<file path="config.mk">
export PLATFORM = asap7
export DESIGN_NAME = my_decoder
export DESIGN_NICKNAME = d
export VERILOG_FILES = /design/src/rtl/my_decoder_pkg.sv /design/src/rtl/my_decoder_onehot.sv /design/src/rtl/my_decoder.sv
export SDC_FILE = /design/constraint.sdc
export NUM_CORES = 1
export LEC_CHECK = 0
export BUFFER_PORTS_ARGS = -buffer_cell BUFx2_ASAP7_75t_R
export CORE_AREA = 1 1 5.1 5.3
export CORNER = WC
export CTS_BUF_LIST = BUFx8_ASAP7_75t_R BUFx16f_ASAP7_75t_R
export CTS_CLUSTER_SIZE = 10
export DETAILED_ROUTE_END_ITERATION = 6
export DIE_AREA = 0 0 6.1 6.3
export GPL_ROUTABILITY_DRIVEN = 0
export GPL_TIMING_DRIVEN = 0
export SYNTH_ARGS = -nofsm -noshare
export SYNTH_HDL_FRONTEND = slang
export SYNTH_SLANG_ARGS = --single-unit
</file>
<file path="constraint.sdc">
# times in ps, capacitances in fF
create_clock -name clk -period 167 [get_ports clk]
set_input_delay 33.4 -clock clk [delete_from_list [all_inputs] [get_ports clk]]
set_output_delay 33.4 -clock clk [all_outputs]
set_load 3 [all_outputs]
</file>
<file path="src/rtl/my_decoder_pkg.sv">
// Shared widths and types for the my_decoder slice.
// Optional hit counters are enabled by defining MY_DECODER_STATS_EN.
package my_decoder_pkg;

    localparam int IN_W_DEF  = 2;
    localparam int CNT_W_DEF = 8;

    function automatic int out_w(input int in_w);
        return 1 << in_w;
    endfunction

    localparam int OUT_W_DEF = out_w(IN_W_DEF);

    typedef logic [OUT_W_DEF-1:0] onehot_t;

endpackage

</file>
<file path="src/rtl/my_decoder_onehot.sv">
// Combinational binary-to-one-hot decode.
// The shift form makes an unknown select propagate as all-X instead of a wrong one-hot.
module my_decoder_onehot
    import my_decoder_pkg::*;
#(
    parameter int IN_W  = IN_W_DEF,
    parameter int OUT_W = out_w(IN_W)
) (
    input  logic [IN_W-1:0]  in,
    output logic [OUT_W-1:0] out
);

    assign out = OUT_W'(1) << in;

endmodule

</file>
<file path="src/rtl/my_decoder.sv">
// Decoder with a combinational one-hot output and a registered copy.
// Defining MY_DECODER_STATS_EN adds saturating per-code hit counters readable via rd_sel.
module my_decoder
    import my_decoder_pkg::*;
#(
    parameter int IN_W  = IN_W_DEF,
    parameter int CNT_W = CNT_W_DEF
) (
    input  logic                     clk,
    input  logic                     reset,
    input  logic [IN_W-1:0]          in,
    input  logic                     in_valid,
    output logic [out_w(IN_W)-1:0]   out,
    output logic [out_w(IN_W)-1:0]   out_q,
    output logic                     out_q_valid,
    input  logic [IN_W-1:0]          rd_sel,
    output logic [CNT_W-1:0]         rd_hits
);

    localparam int OUT_W = out_w(IN_W);

    logic [OUT_W-1:0] dec;

    my_decoder_onehot #(
        .IN_W  (IN_W),
        .OUT_W (OUT_W)
    ) u_onehot (
        .in  (in),
        .out (dec)
    );

    assign out = dec;

    // in_valid is a plain qualifier: no backpressure, a decode is captured on every
    // qualified edge; out_q holds its last decode while out_q_valid drops.
    always_ff @(posedge clk) begin
        if (!reset) begin
            out_q       <= '0;
            out_q_valid <= 1'b0;
        end else begin
            out_q_valid <= in_valid;
            if (in_valid) begin
                out_q <= dec;
            end
        end
    end

`ifdef MY_DECODER_STATS_EN
    logic [CNT_W-1:0] hits [OUT_W];

    always_ff @(posedge clk) begin
        for (int i = 0; i < OUT_W; i++) begin
            if (!reset) begin
                hits[i] <= '0;
            end else if (in_valid && in == IN_W'(i) && hits[i] != '1) begin
                hits[i] <= hits[i] + 1'b1;
            end
        end
    end

    assign rd_hits = hits[rd_sel];
`else
    logic unused_rd_sel;

    assign unused_rd_sel = ^rd_sel;
    assign rd_hits       = '0;
`endif

endmodule

</file>
==> impl_metrics.env <==
export IMPL_synth_top_area_cell="DFFHQNx1"
export IMPL_tightest_slew_ps=37.1
export IMPL_worstSetupPathType="reg -> out"
export IMPL_vias=351
export IMPL_tritoncts="built"
export IMPL_synth_top_area_share_pct=34.7
export IMPL_die_area_sq_um=38.4
export IMPL_viasPerCell=3.66
export IMPL_first_pass_iters=2
export IMPL_die_w_um=6.10
export IMPL_yosysSeqAreaShare_pct=34.7
export IMPL_worstHoldPathType="in -> reg"
export IMPL_cts_max_level=1
export IMPL_path_clk_slew_ps=14
export IMPL_violations="negative setup slack"
export IMPL_final_area_sq_um=7.61
export IMPL_p_leak_nw=113
export IMPL_clock_path_buffers=2
export IMPL_clock_latency_ps=58
export IMPL_diodes=0
export IMPL_num_fill_cells=114
export IMPL_min_period_over_period_pct=132
export IMPL_core_area_sq_um=16.4
export IMPL_wl_per_cell_um=0.885
export IMPL_clock_root_buffer="BUFx8"
export IMPL_whs_ps=12.7
export IMPL_finClkSkew_ps=0
export IMPL_final_cell_mix="14 x BUFx2, 9 x BUFx3, 8 x TIELOx1"
export IMPL_ys_ff_latch=5
export IMPL_grt_usage_pct=3.14
export IMPL_area_delta_synth_final_pct=81.3
export IMPL_ios=24
export IMPL_die_h_um=6.30
export IMPL_power_density_nw_per_um2=15000
export IMPL_syn_area_sq_um=4.20
export IMPL_relSlewSlack_pct=88.4
export IMPL_grt_overflow=0
export IMPL_cp_end_kind="primary output"
export IMPL_drcViolationCount=0
export IMPL_final_common_cell="BUFx2"
export IMPL_cp_start_kind="flip-flop"
export IMPL_setup_viol=9
export IMPL_crit_arrival_ps=187
export IMPL_ys_warn_count=1
export IMPL_clock_fmax_ghz=4.55
export IMPL_routed_wl_um=85
export IMPL_cts_hold_buf=0
export IMPL_rows=15
export IMPL_place_area_sq_um=6.25
export IMPL_drive_above_1_share_pct=57.6
export IMPL_crit_required_ps=134
export IMPL_numCtsBuffers=3
export IMPL_grt_pass1_vias=365
export IMPL_ir_worst_vdd_v=0.00428
export IMPL_outcome="finished with violations"
export IMPL_start_util_pct=25.6
export IMPL_maxCapViolations=0
export IMPL_final_hold_violation_count=0
export IMPL_grt_pass1_wl_um=137
export IMPL_min_period_ps=220
export IMPL_crit_fanout=2
export IMPL_synthTopCellsByArea="DFFHQNx1 35%, BUFx2 14%, AO32x1 11%"
export IMPL_netlist_cell_type_count=10
export IMPL_drtIter0Drc=7
export IMPL_rsz0062_at_grt="yes"
export IMPL_nets=74
export IMPL_port_buffers=12
export IMPL_fin_ws_ps=-53.0
export IMPL_ant_nets=0
export IMPL_syn_avg_cell_area_sq_um=0.108
export IMPL_dp_hpwl_um=64.6
export IMPL_grt_max_degree=7
export IMPL_clock_sinks=5
export IMPL_finalMaxSlewViolations=0
export IMPL_syn_inst=39
## report_power, final
part / switching [mW] / leakage [nW] / internal (mW)
logic: 0.0113 / 89.7 / 0.0116
registers: 0.000502 / 13.4 / 0.0295
clock network: 0.0129 / 10.3 / 0.0482
total: 0.0246 / 113 / 0.0893
## stage by stage
stage | cells | setup WS (ps) | power (mW) | setup TNS (ps) | util (%)
final | 96 | -53.0 | 0.114 | -354 | 46.4
after global routing | 96 | -60.8 | 0.119 | -407 | 46.4
after CTS | 96 | -53.3 | 0.114 | -375 | 45.2
after detailed placement | 88 | -23.3 | 0.0496 | -124 | 38.1
after global placement | 88 | -22.6 | 0.0496 | -121 | 38.1
after floorplan | 46 | -14.8 | 0.0446 | -59.2 | -
## registers in the layout, summed over array words and instances, names as in the netlist
signal       count
out_q_valid      1
out_q            4
## worst paths after layout
kind / from / slack, ps / to / cells after the start
worst max-delay path: out_q[1] / -53 / out_q[1] / 2
worst min-delay path: in_valid / 13 / out_q_valid / 2
worst max register to register: out_q[0] / -39 / out_q[0] / 4
worst min register to register: out_q[3] / 122 / out_q[3] / 3
## cells in the mapped netlist
library cell / instances
AND2x2: 3
AND2x4: 1
AO32x1: 4
BUFx2: 8
BUFx3: 4
BUFx6f: 1
DFFHQNx1: 5
INVx1: 7
NOR2x1: 5
TIELOx1: 1
## timing repair
action / in CTS / in global routing
endpoints found under the setup margin: 12 / 11
pin swaps: 1 / 4
setup buffers: 5 / 3
resized for setup: 15 / 9
## area by class of cell
type / instances / area [sq um] / share of cell area, %
inverter: 7 / 0.365 / 4.79
clock buffer: 3 / 0.525 / 6.90
tap: 30 / 0.875 / 11.5
tie: 8 / 0.350 / 4.60
multi-input combinational: 13 / 1.37 / 18.0
timing repair buffer: 20 / 1.90 / 24.9
sequential: 5 / 1.46 / 19.2
clock inverter: 1 / 0.0437 / 0.575
buffer: 9 / 0.729 / 9.58
## kinds of logic (layout without fill, tap and decap cells)
logic type,Yosys count,after routing,share of synthesized area (%)
buffers and inverters,20,40,33.0
flip-flops,5,5,34.7
AND/OR/NAND/NOR,9,9,20.1
AO/OA/AOI/OAI,4,4,11.1
other,1,8,1.04
## critical path, stage by stage, from the launching register on
cell and delay [ps]:
DFFHQNx1 78, INVx1 19, BUFx3 32
## routing by layer
metal	vias up	track usage [%]	routed length, um
M5	0	2.07	7
M4	14	4.70	17
M2	157	4.21	23
M6	0	0	0
M1	153	-	-
M3	27	5.04	37
M7	-	0	0
Note: power is estimated with default switching activity, not from simulation.
